`config.mk`:
```
export PLATFORM = asap7
export DESIGN_NAME = pe_operand_fifo
export DESIGN_NICKNAME = d
export VERILOG_FILES = /design/src/rtl/pe_operand_fifo.sv
export SDC_FILE = /design/constraint.sdc
export NUM_CORES = 1
export LEC_CHECK = 0
export ABC_AREA = 1
export BUFFER_PORTS_ARGS = -buffer_cell BUFx2_ASAP7_75t_R
export CORE_ASPECT_RATIO = 2
export CORE_MARGIN = 1
export CORE_UTILIZATION = 35
export CORNER = WC
export CTS_CLUSTER_DIAMETER = 15
export DETAILED_ROUTE_END_ITERATION = 8
export GPL_ROUTABILITY_DRIVEN = 0
export PLACE_DENSITY = 0.53
export SETUP_SLACK_MARGIN = 2.0
export SLEW_MARGIN = 20
export SYNTH_ARGS = -nofsm -noshare
export SYNTH_HDL_FRONTEND = slang
export SYNTH_SLANG_ARGS = --single-unit
```
`constraint.sdc`:
```
# times in ps, capacitances in fF
create_clock -name clk -period 455 [get_ports clk]
set_input_delay 91 -clock clk [delete_from_list [all_inputs] [get_ports clk]]
set_output_delay 91 -clock clk [all_outputs]
set_load 5 [all_outputs]
```
`src/rtl/pe_operand_fifo.sv`:
```
// ============================================================================
// pe_operand_fifo
// ----------------------------------------------------------------------------
// Elastic operand buffer between the PE's 2:1 operand mux and the ALU stage.
// Words selected by the mux are captured under a valid/ready handshake, held
// in order (up to DEPTH entries) and the head word is presented to the ALU
// with first-word fall-through. A synchronous flush clears all entries for
// reconfiguration.
//
// Optional feature (compile-time macro PE_OPFIFO_BYPASS_EN):
//   When defined, an operand offered to an empty FIFO is forwarded to the
//   output combinationally in the same cycle. If the ALU also takes it that
//   cycle, the word is never stored. When undefined, there is no
//   combinational path from in_* to out_* and the minimum latency is 1 cycle.
//
// Ports:
//   clk        in   rising-edge clock
//   rst_n      in   asynchronous active-low reset
//   flush      in   synchronous clear of all entries (beats push and pop)
//   in_data    in   [DATA_W] operand from the mux data_out
//   in_valid   in   in_data is valid this cycle
//   in_ready   out  FIFO accepts a word this cycle (= !full)
//   out_data   out  [DATA_W] head word to the ALU (0 while nothing is valid)
//   out_valid  out  out_data is valid
//   out_ready  in   ALU consumes the head this cycle
//   count      out  [CNT_W] current occupancy, 0..DEPTH
//   full       out  count == DEPTH
//   empty      out  count == 0
// ============================================================================
module pe_operand_fifo #(
    parameter int DATA_W = 32,
    parameter int DEPTH  = 4,
    parameter int CNT_W  = $clog2(DEPTH) + 1
) (
    input  logic              clk,
    input  logic              rst_n,
    input  logic              flush,
    input  logic [DATA_W-1:0] in_data,
    input  logic              in_valid,
    output logic              in_ready,
    output logic [DATA_W-1:0] out_data,
    output logic              out_valid,
    input  logic              out_ready,
    output logic [CNT_W-1:0]  count,
    output logic              full,
    output logic              empty
);

    localparam int PTR_W = $clog2(DEPTH);

    logic [PTR_W-1:0]  wr_ptr_q, wr_ptr_d;
    logic [PTR_W-1:0]  rd_ptr_q, rd_ptr_d;
    logic [CNT_W-1:0]  count_q,  count_d;
    logic [DATA_W-1:0] mem_q [DEPTH];

    logic push;
    logic pop;
    logic bypass_pass;
    logic push_store;
    logic pop_store;

    // Status flags come straight from the registered count, so in_ready has
    // no path from out_ready: a full FIFO refuses a push even if it pops.
    assign full     = (count_q == CNT_W'(DEPTH));
    assign empty    = (count_q == '0);
    assign count    = count_q;
    assign in_ready = !full;

    assign push = in_valid && in_ready;

`ifdef PE_OPFIFO_BYPASS_EN
    // An empty FIFO forwards the offered word directly; if the ALU takes it
    // in the same cycle it is neither stored nor counted.
    assign out_valid   = !empty || in_valid;
    assign out_data    = !empty  ? mem_q[rd_ptr_q] :
                         in_valid ? in_data : '0;
    assign bypass_pass = empty && in_valid && out_ready;
`else
    assign out_valid   = !empty;
    // Gated to zero while empty so the idle/reset output value is defined.
    assign out_data    = empty ? '0 : mem_q[rd_ptr_q];
    assign bypass_pass = 1'b0;
`endif

    assign pop = out_valid && out_ready;

    // Only transfers that touch storage move pointers and count. A pop on an
    // empty FIFO (only possible via bypass) never reads storage.
    assign push_store = push && !bypass_pass;
    assign pop_store  = pop  && !empty;

    // Next-state logic: flush wins over any push/pop in the same cycle.
    always_comb begin
        wr_ptr_d = wr_ptr_q;
        rd_ptr_d = rd_ptr_q;
        count_d  = count_q;
        if (flush) begin
            wr_ptr_d = '0;
            rd_ptr_d = '0;
            count_d  = '0;
        end else begin
            // DEPTH is a power of two, so natural pointer overflow is the wrap.
            if (push_store) wr_ptr_d = wr_ptr_q + PTR_W'(1);
            if (pop_store)  rd_ptr_d = rd_ptr_q + PTR_W'(1);
            unique case ({push_store, pop_store})
                2'b10:   count_d = count_q + CNT_W'(1);
                2'b01:   count_d = count_q - CNT_W'(1);
                default: count_d = count_q;
            endcase
        end
    end

    always_ff @(posedge clk or negedge rst_n) begin
        if (!rst_n) begin
            wr_ptr_q <= '0;
            rd_ptr_q <= '0;
            count_q  <= '0;
        end else begin
            wr_ptr_q <= wr_ptr_d;
            rd_ptr_q <= rd_ptr_d;
            count_q  <= count_d;
        end
    end

    // Storage is data only; its contents after reset are irrelevant because
    // the output is gated by the registered count.
    always_ff @(posedge clk) begin
        if (push_store && !flush) begin
            mem_q[wr_ptr_q] <= in_data;
        end
    end

endmodule

```
==> results.sh, run 1 <==
export IMPL_drv_cap=0
export IMPL_cts_buffers=17
export IMPL_start_kind="register"
export IMPL_fillers=1314
export IMPL_ir_drop_mv=2.94
export IMPL_nets=860
export IMPL_finalWirelength_um=2140
export IMPL_grt_max_degree=38
export IMPL_power_density_nw_per_um2=13200
export IMPL_fin_util_pct=42.7
export IMPL_clockRootBuffer="BUFx8"
export IMPL_die_area_um2=340
export IMPL_drc=0
export IMPL_max_slew_margin_pct=50.4
export IMPL_synth_area_leaders="DFFHQNx1, AO21x1, OA21x2"
export IMPL_grt_pass1_vias=6250
export IMPL_p_sw_uw=507
export IMPL_yosysTopAreaCell="DFFHQNx1"
export IMPL_rows=85
export IMPL_dp_hpwl_um=1420
export IMPL_grt_pass1_wl_um=3300
export IMPL_viasPerCell=6.49
export IMPL_seq_area_um2=40.0
export IMPL_setup_viol=34
export IMPL_violations="setup timing"
export IMPL_fin_ws_ps=-68.2
export IMPL_rsz0062_at_grt="yes"
export IMPL_clkPwrFrac_pct=24.6
export IMPL_cp_arrival_ps=432
export IMPL_fin_hold_ws_ps=13.9
export IMPL_io_pins=76
export IMPL_yosys_register_bits=135
export IMPL_fmax_ghz=1.91
export IMPL_cp_end_kind="output pin"
export IMPL_yosysSeqAreaShare_pct=42.8
export IMPL_slowest_stage="DFFASRHQNx1"
export IMPL_finalHoldViolations=0
export IMPL_switching_share_pct=34.0
export IMPL_final_setup_tns_ps=-2128
export IMPL_drv_slew=0
export IMPL_period_share_pct=115
export IMPL_synth_ff_type="DFFHQNx1"
export IMPL_fin_cells=1005
export IMPL_syn_inst=734
export IMPL_area_growth_pct=20.6
export IMPL_multi_input_area_um2=45.7
export IMPL_worstPathMaxFanout=13
export IMPL_min_path_type="input port to register"
export IMPL_outcome="finished, violations left"
export IMPL_p_seq_share_pct=33.8
export IMPL_placed_cells=957
export IMPL_fp_coreArea_um2=264
export IMPL_grt_overflow=0
export IMPL_cts_num_sinks=135
export IMPL_cts_tree="done"
export IMPL_crit_type="register to output pin"
export IMPL_synth_cell_type_count=21
export IMPL_insertion_delay_ps=112
export IMPL_layout_drive_gt1_share_pct=31.3
export IMPL_start_util_pct=35.4
export IMPL_clock_skew_ps=9.34
export IMPL_leakagePower_uw=1.38
export IMPL_grtUsageTotal_pct=7.86
export IMPL_cts_htree_levels=4
export IMPL_portBuffers=75
export IMPL_internal_power_uw=982
export IMPL_worst_pin_slew_ps=159
export IMPL_drt_pre_antenna_iters=4
export IMPL_synth_warnings=1
export IMPL_die_y_um=25.1
export IMPL_period_minus_slack_ps=523
export IMPL_crit_path_max_incr_delay_ps=87
export IMPL_post_place_ws_ps=33.2
export IMPL_wire_per_inst_um=2.13
export IMPL_antenna_cells=0
export IMPL_drtAntennaViolNets=0
export IMPL_fp_dieW_um=13.6
export IMPL_path_cells="BUFx3, INVx5, BUFx12f, AO21x1, AO21x1, AOI21x1, BUFx3"
export IMPL_drt_iter0_markers=53
export IMPL_critical_path_required_ps=364
export IMPL_synth_area_um2=93.4
export IMPL_synthArstFlopShare_pct=5.19
export IMPL_cts_buffer_depth=2
export IMPL_clkTransAtPathRegs_ps=18
export IMPL_num_vias=6518
export IMPL_synth_top_area_share_pct=40.0
export IMPL_avgSynthCellArea_um2=0.127
export IMPL_pwr_share_comb_pct=41.6
## worst paths after layout
kind                                          from                 endpoint  slack (ps)  cells after the start
min                                    in_data[27]   mem_q[0][27]$_DFFE_PP_          14                      3
max                        rd_ptr_q[0]$_DFFE_PN0P_             out_data[23]         -68                      7
max reg2reg                   count[0]$_DFFE_PN0P_   mem_q[2][24]$_DFFE_PP_           8                      8
min in group asynchronous                    rst_n     count[1]$_DFFE_PN0P_          22                      3
max in group asynchronous                    rst_n  rd_ptr_q[1]$_DFFE_PN0P_         403                      3
min reg2reg                 mem_q[0][15]$_DFFE_PP_   mem_q[0][15]$_DFFE_PP_          93                      3
## placed cells by master (no fill, tap or decap), types with 7 or more instances in the layout
cell | netlist | final
AO21x1 | 132 | 132
BUFx3 | 12 | 41
OA21x2 | 97 | 97
TIEHIx1 | 1 | 7
OAI21x1 | 69 | 69
NAND2x1 | 106 | 106
DFFASRHQNx1 | 7 | 7
BUFx2 | 42 | 56
BUFx6f | 1 | 8
AOI21x1 | 39 | 39
DFFHQNx1 | 128 | 128
BUFx4f | 2 | 13
INVx1 | 76 | 72
BUFx16f | 0 | 16
## cell usage after synthesis (2+ instances only)
master / instances
INVx1: 76
BUFx3: 12
NAND3x1: 2
NOR2x1: 7
NAND2x2: 3
DFFASRHQNx1: 7
AND3x1: 4
OAI21x1: 69
BUFx2: 42
NAND2x1: 106
OR3x1: 3
BUFx4f: 2
AO21x1: 132
AOI21x1: 39
DFFHQNx1: 128
OA21x2: 97
## logic make-up after synthesis
family                 Yosys count  share of synthesized area (%)
AOI/OAI and AO/OA              337                           36.4
DFF                            135                           42.8
buffers and inverters          134                           8.43
and+or+nand+nor                127                           12.3
other                            1                         0.0468
## layout make-up
class	instances	area share (%)
Multi-Input combinational cell	464	40.5
Sequential cell	135	35.5
Timing Repair Buffer	121	9.97
Clock buffer	26	5.96
Tap cell	170	4.40
Inverter	77	3.10
Clock inverter	5	0.323
Tie cell	7	0.272
## power groups by stage
stage               logic, uW  clock network, uW  registers, uW
global route              648                381            510
CTS                       623                372            504
floorplan                 461                  0            503
detailed placement        569                  0            512
finish                    619                367            503
global placement          564                  0            511
## routing by layer
layer	routed length, um	part of all wire [%]	global-route usage [%]
M3	1180	55	17.0
M5	57	2.7	2.44
M4	146	6.8	2.72
M7	0	0	0
M6	0	0	0
M2	760	36	15.9
## critical path, delay by kind of cell (launching register included)
family          cells  cell delay (ps)
flops               1               87
compound gates      3               92
buf+inv             4              135
## state kept, by name (all words and copies together), names as in the netlist
register / cells
rd_ptr_q: 2
wr_ptr_q: 2
count: 3
mem_q: 128
## through the flow
stage / total power [uW] / instance area, um2
floorplan: 964 / 93.8
global placement: 1080 / 103
detailed placement: 1080 / 103
CTS: 1500 / 112
global route: 1540 / 113
finish: 1490 / 113
## what timing repair did
action | 4_1_cts | 5_1_grt
setup endpoints to repair | 36 | 49
setup buffers | 8 | 3
hold buffers | 2 | 0
cloned | 4 | 2
gates resized for setup | 62 | 10
endpoints found under the hold margin | 7 | 0
pin swaps | 2 | 0
(Power assumes the default switching activity.)
==> run 2, diff against run 1 <==
--- a/config.mk
+++ b/config.mk
@@ -5,7 +5,7 @@
 export SDC_FILE = /design/constraint.sdc
 export NUM_CORES = 1
 export LEC_CHECK = 0
-export ABC_AREA = 1
+export ABC_AREA = 0
 export BUFFER_PORTS_ARGS = -buffer_cell BUFx2_ASAP7_75t_R
 export CORE_ASPECT_RATIO = 2
 export CORE_MARGIN = 1
@@ -14,6 +14,7 @@
 export CTS_CLUSTER_DIAMETER = 15
 export DETAILED_ROUTE_END_ITERATION = 8
 export GPL_ROUTABILITY_DRIVEN = 0
+export MAX_ROUTING_LAYER = M5
 export PLACE_DENSITY = 0.53
 export SETUP_SLACK_MARGIN = 2.0
 export SLEW_MARGIN = 20
==> run 2 against run 1 <==
The flow still finishes with violations (setup timing); hold slack got worse by 6.7 ps; count of clock-buffer cells in the layout fell by 1; non-clock buffer count increased by 11; clock skew rose by 2.2 ps; sequential power fell by 4%; area after synthesis grew 0.48%; critical path depth stayed put; first-iteration DRC count is 79% higher; global-route usage is 3.5 points higher; wire length is 11% higher; largest power group is now sequential cells.
==> results.sh, run 2 <==
export IMPL_outcome="finished, violations left"
export IMPL_violations="setup timing"
export IMPL_post_place_ws_ps=7.27
export IMPL_io_pins=76
export IMPL_area_growth_pct=24.8
export IMPL_start_util_pct=35.6
export IMPL_fp_dieW_um=13.6
export IMPL_syn_inst=727
export IMPL_clkPwrFrac_pct=33.0
export IMPL_placed_cells=943
export IMPL_cp_arrival_ps=471
export IMPL_period_minus_slack_ps=562
export IMPL_ir_drop_mv=3.68
export IMPL_layout_drive_gt1_share_pct=42.5
export IMPL_die_area_um2=342
export IMPL_grt_overflow=0
export IMPL_cts_htree_levels=4
export IMPL_nets=857
export IMPL_period_share_pct=124
export IMPL_drv_cap=0
export IMPL_clkTransAtPathRegs_ps=19
export IMPL_cp_end_kind="output pin"
export IMPL_yosysSeqAreaShare_pct=42.6
export IMPL_yosys_register_bits=135
export IMPL_pwr_share_comb_pct=25.7
export IMPL_fin_hold_ws_ps=7.20
export IMPL_max_slew_margin_pct=48.5
export IMPL_grt_pass1_wl_um=3600
export IMPL_antenna_cells=0
export IMPL_insertion_delay_ps=114
export IMPL_grt_max_degree=37
export IMPL_final_common_cell="DFFHQNx1"
export IMPL_wl_m2_um=837
export IMPL_largest_register_ffs=128
export IMPL_clock_skew_ps=11.6
export IMPL_rsz0062_at_grt="yes"
export IMPL_synth_warnings=1
export IMPL_cts_buffer_depth=2
export IMPL_crit_type="register to output pin"
export IMPL_wire_per_inst_um=2.37
export IMPL_cts_buffers=17
export IMPL_num_vias=6837
export IMPL_synth_top_area_share_pct=39.8
export IMPL_internal_power_uw=859
export IMPL_cts_num_sinks=135
export IMPL_place_area_um2=102
export IMPL_avgSynthCellArea_um2=0.129
export IMPL_synth_area_leaders="DFFHQNx1, OA211x2, OA21x2"
export IMPL_grtUsageTotal_pct=11.4
export IMPL_finalWirelength_um=2380
export IMPL_min_path_type="input port to register"
export IMPL_yosysTopAreaCell="DFFHQNx1"
export IMPL_portBuffers=75
export IMPL_fmax_ghz=1.78
export IMPL_start_kind="register"
export IMPL_p_seq_share_pct=41.2
export IMPL_dp_hpwl_um=1480
export IMPL_switching_share_pct=26.7
export IMPL_die_y_um=25.2
export IMPL_critical_path_required_ps=364
export IMPL_leakagePower_uw=1.60
export IMPL_cts_tree="done"
export IMPL_grt_pass1_vias=6589
export IMPL_synth_commonest_cells="DFFHQNx1, INVx1, AO21x1, OA211x2, OA21x2"
export IMPL_stdcell_area_um2=117
export IMPL_worst_pin_slew_ps=165
export IMPL_synth_ff_type="DFFHQNx1"
export IMPL_drt_iter0_markers=95
export IMPL_clockRootBuffer="BUFx8"
export IMPL_top_register="mem_q"
export IMPL_synth_cell_type_count=26
export IMPL_finalHoldViolations=0
export IMPL_synthArstFlopShare_pct=5.19
export IMPL_yosysMostFrequentCell="DFFHQNx1"
export IMPL_final_cell_mix="DFFHQNx1, INVx1, AO21x1, OA211x2, OA21x2"
export IMPL_viasPerCell=6.82
export IMPL_reg2reg_slack_ps=23
export IMPL_critPathLaunch="rd_ptr_q[0]$_DFFE_PN0P_"
export IMPL_setup_viol=34
export IMPL_synth_area_um2=93.9
export IMPL_top_layer="M5"
export IMPL_fin_cells=1003
export IMPL_drt_pre_antenna_iters=3
export IMPL_p_sw_uw=313
export IMPL_drv_slew=0
export IMPL_routed_wl_m3_um=1320
export IMPL_fin_ws_ps=-107
export IMPL_power_density_nw_per_um2=10000
export IMPL_worstPathMaxFanout=4
export IMPL_drc=0
export IMPL_rows=85
export IMPL_dr_wl_m4_um=144
export IMPL_fin_util_pct=44.4
export IMPL_drtAntennaViolNets=0
export IMPL_fp_coreArea_um2=264
export IMPL_hold_start="flush"
export IMPL_r2r_start="count[0]$_DFFE_PN0P_"
==> run 2: critical path, cell delays in order (launching register included) <==
cell	delay, ps
DFFASRHQNx1	116
INVx4	33
BUFx6f	36
BUFx6f	29
NAND2x1	14
OA211x2	53
OA21x2	39
BUFx4f	34
==> run 2: per-stage QoR <==
step	setup TNS, ps	total power [uW]
2_1_floorplan	0	718
3_3_place_gp	0	755
3_5_place_dp	0	759
4_1_cts	-3399	1170
5_1_grt	-3922	1210
6_report	-3337	1170
==> run 2: worst paths after layout <==
kind	to	cells after the start
worst max register to register	wr_ptr_q[0]$_DFFE_PN0P_	7
max in group asynchronous	wr_ptr_q[0]$_DFFE_PN0P_	3
worst max-delay path	out_data[20]	7
min in group asynchronous	rd_ptr_q[1]$_DFFE_PN0P_	3
worst min register to register	mem_q[1][31]$_DFFE_PP_	2
worst min-delay path	rd_ptr_q[0]$_DFFE_PN0P_	2
==> run 2: logic make-up after synthesis <==
kind of cell,after synthesis,synth area share (%)
AO/OA/AOI/OAI,268,29.7
XOR/XNOR,3,0.513
AND/OR/NAND/NOR,182,17.4
buffers and inverters,138,9.69
other,1,0.0466
flip-flops,135,42.6
==> run 2: metal layers <==
metal	vias up	GRT usage, %
M2	3824	17.1
M3	317	19.7
M6	0	-
M1	2643	-
M5	0	3.00
M7	-	-
M4	53	2.23
==> run 2: area by class of cell <==
class	count	area [um2]
well taps	170	4.96
tie cells	7	0.306
flip-flops and latches	135	40.0
multi-input cells	453	45.5
repair buffers	132	15.5
fillers	1331	147
clock inverters	7	0.642
clock buffers	25	6.88
inverters	74	3.34
==> run 2: repair_timing <==
item                       CTS  global route
gates resized for setup    152            15
gates cloned                 7             0
hold endpoints to repair     7             0
setup endpoints to repair   37            49
setup buffers               17             5
pin swaps                   14            24
hold buffers                 2             0
==> run 2: power groups by stage <==
stage	logic [uW]	clock network (uW)	registers (uW)
finish	302	388	484
global route	317	401	489
CTS	300	392	483
detailed placement	269	0	490
global placement	267	0	489
floorplan	235	0	483
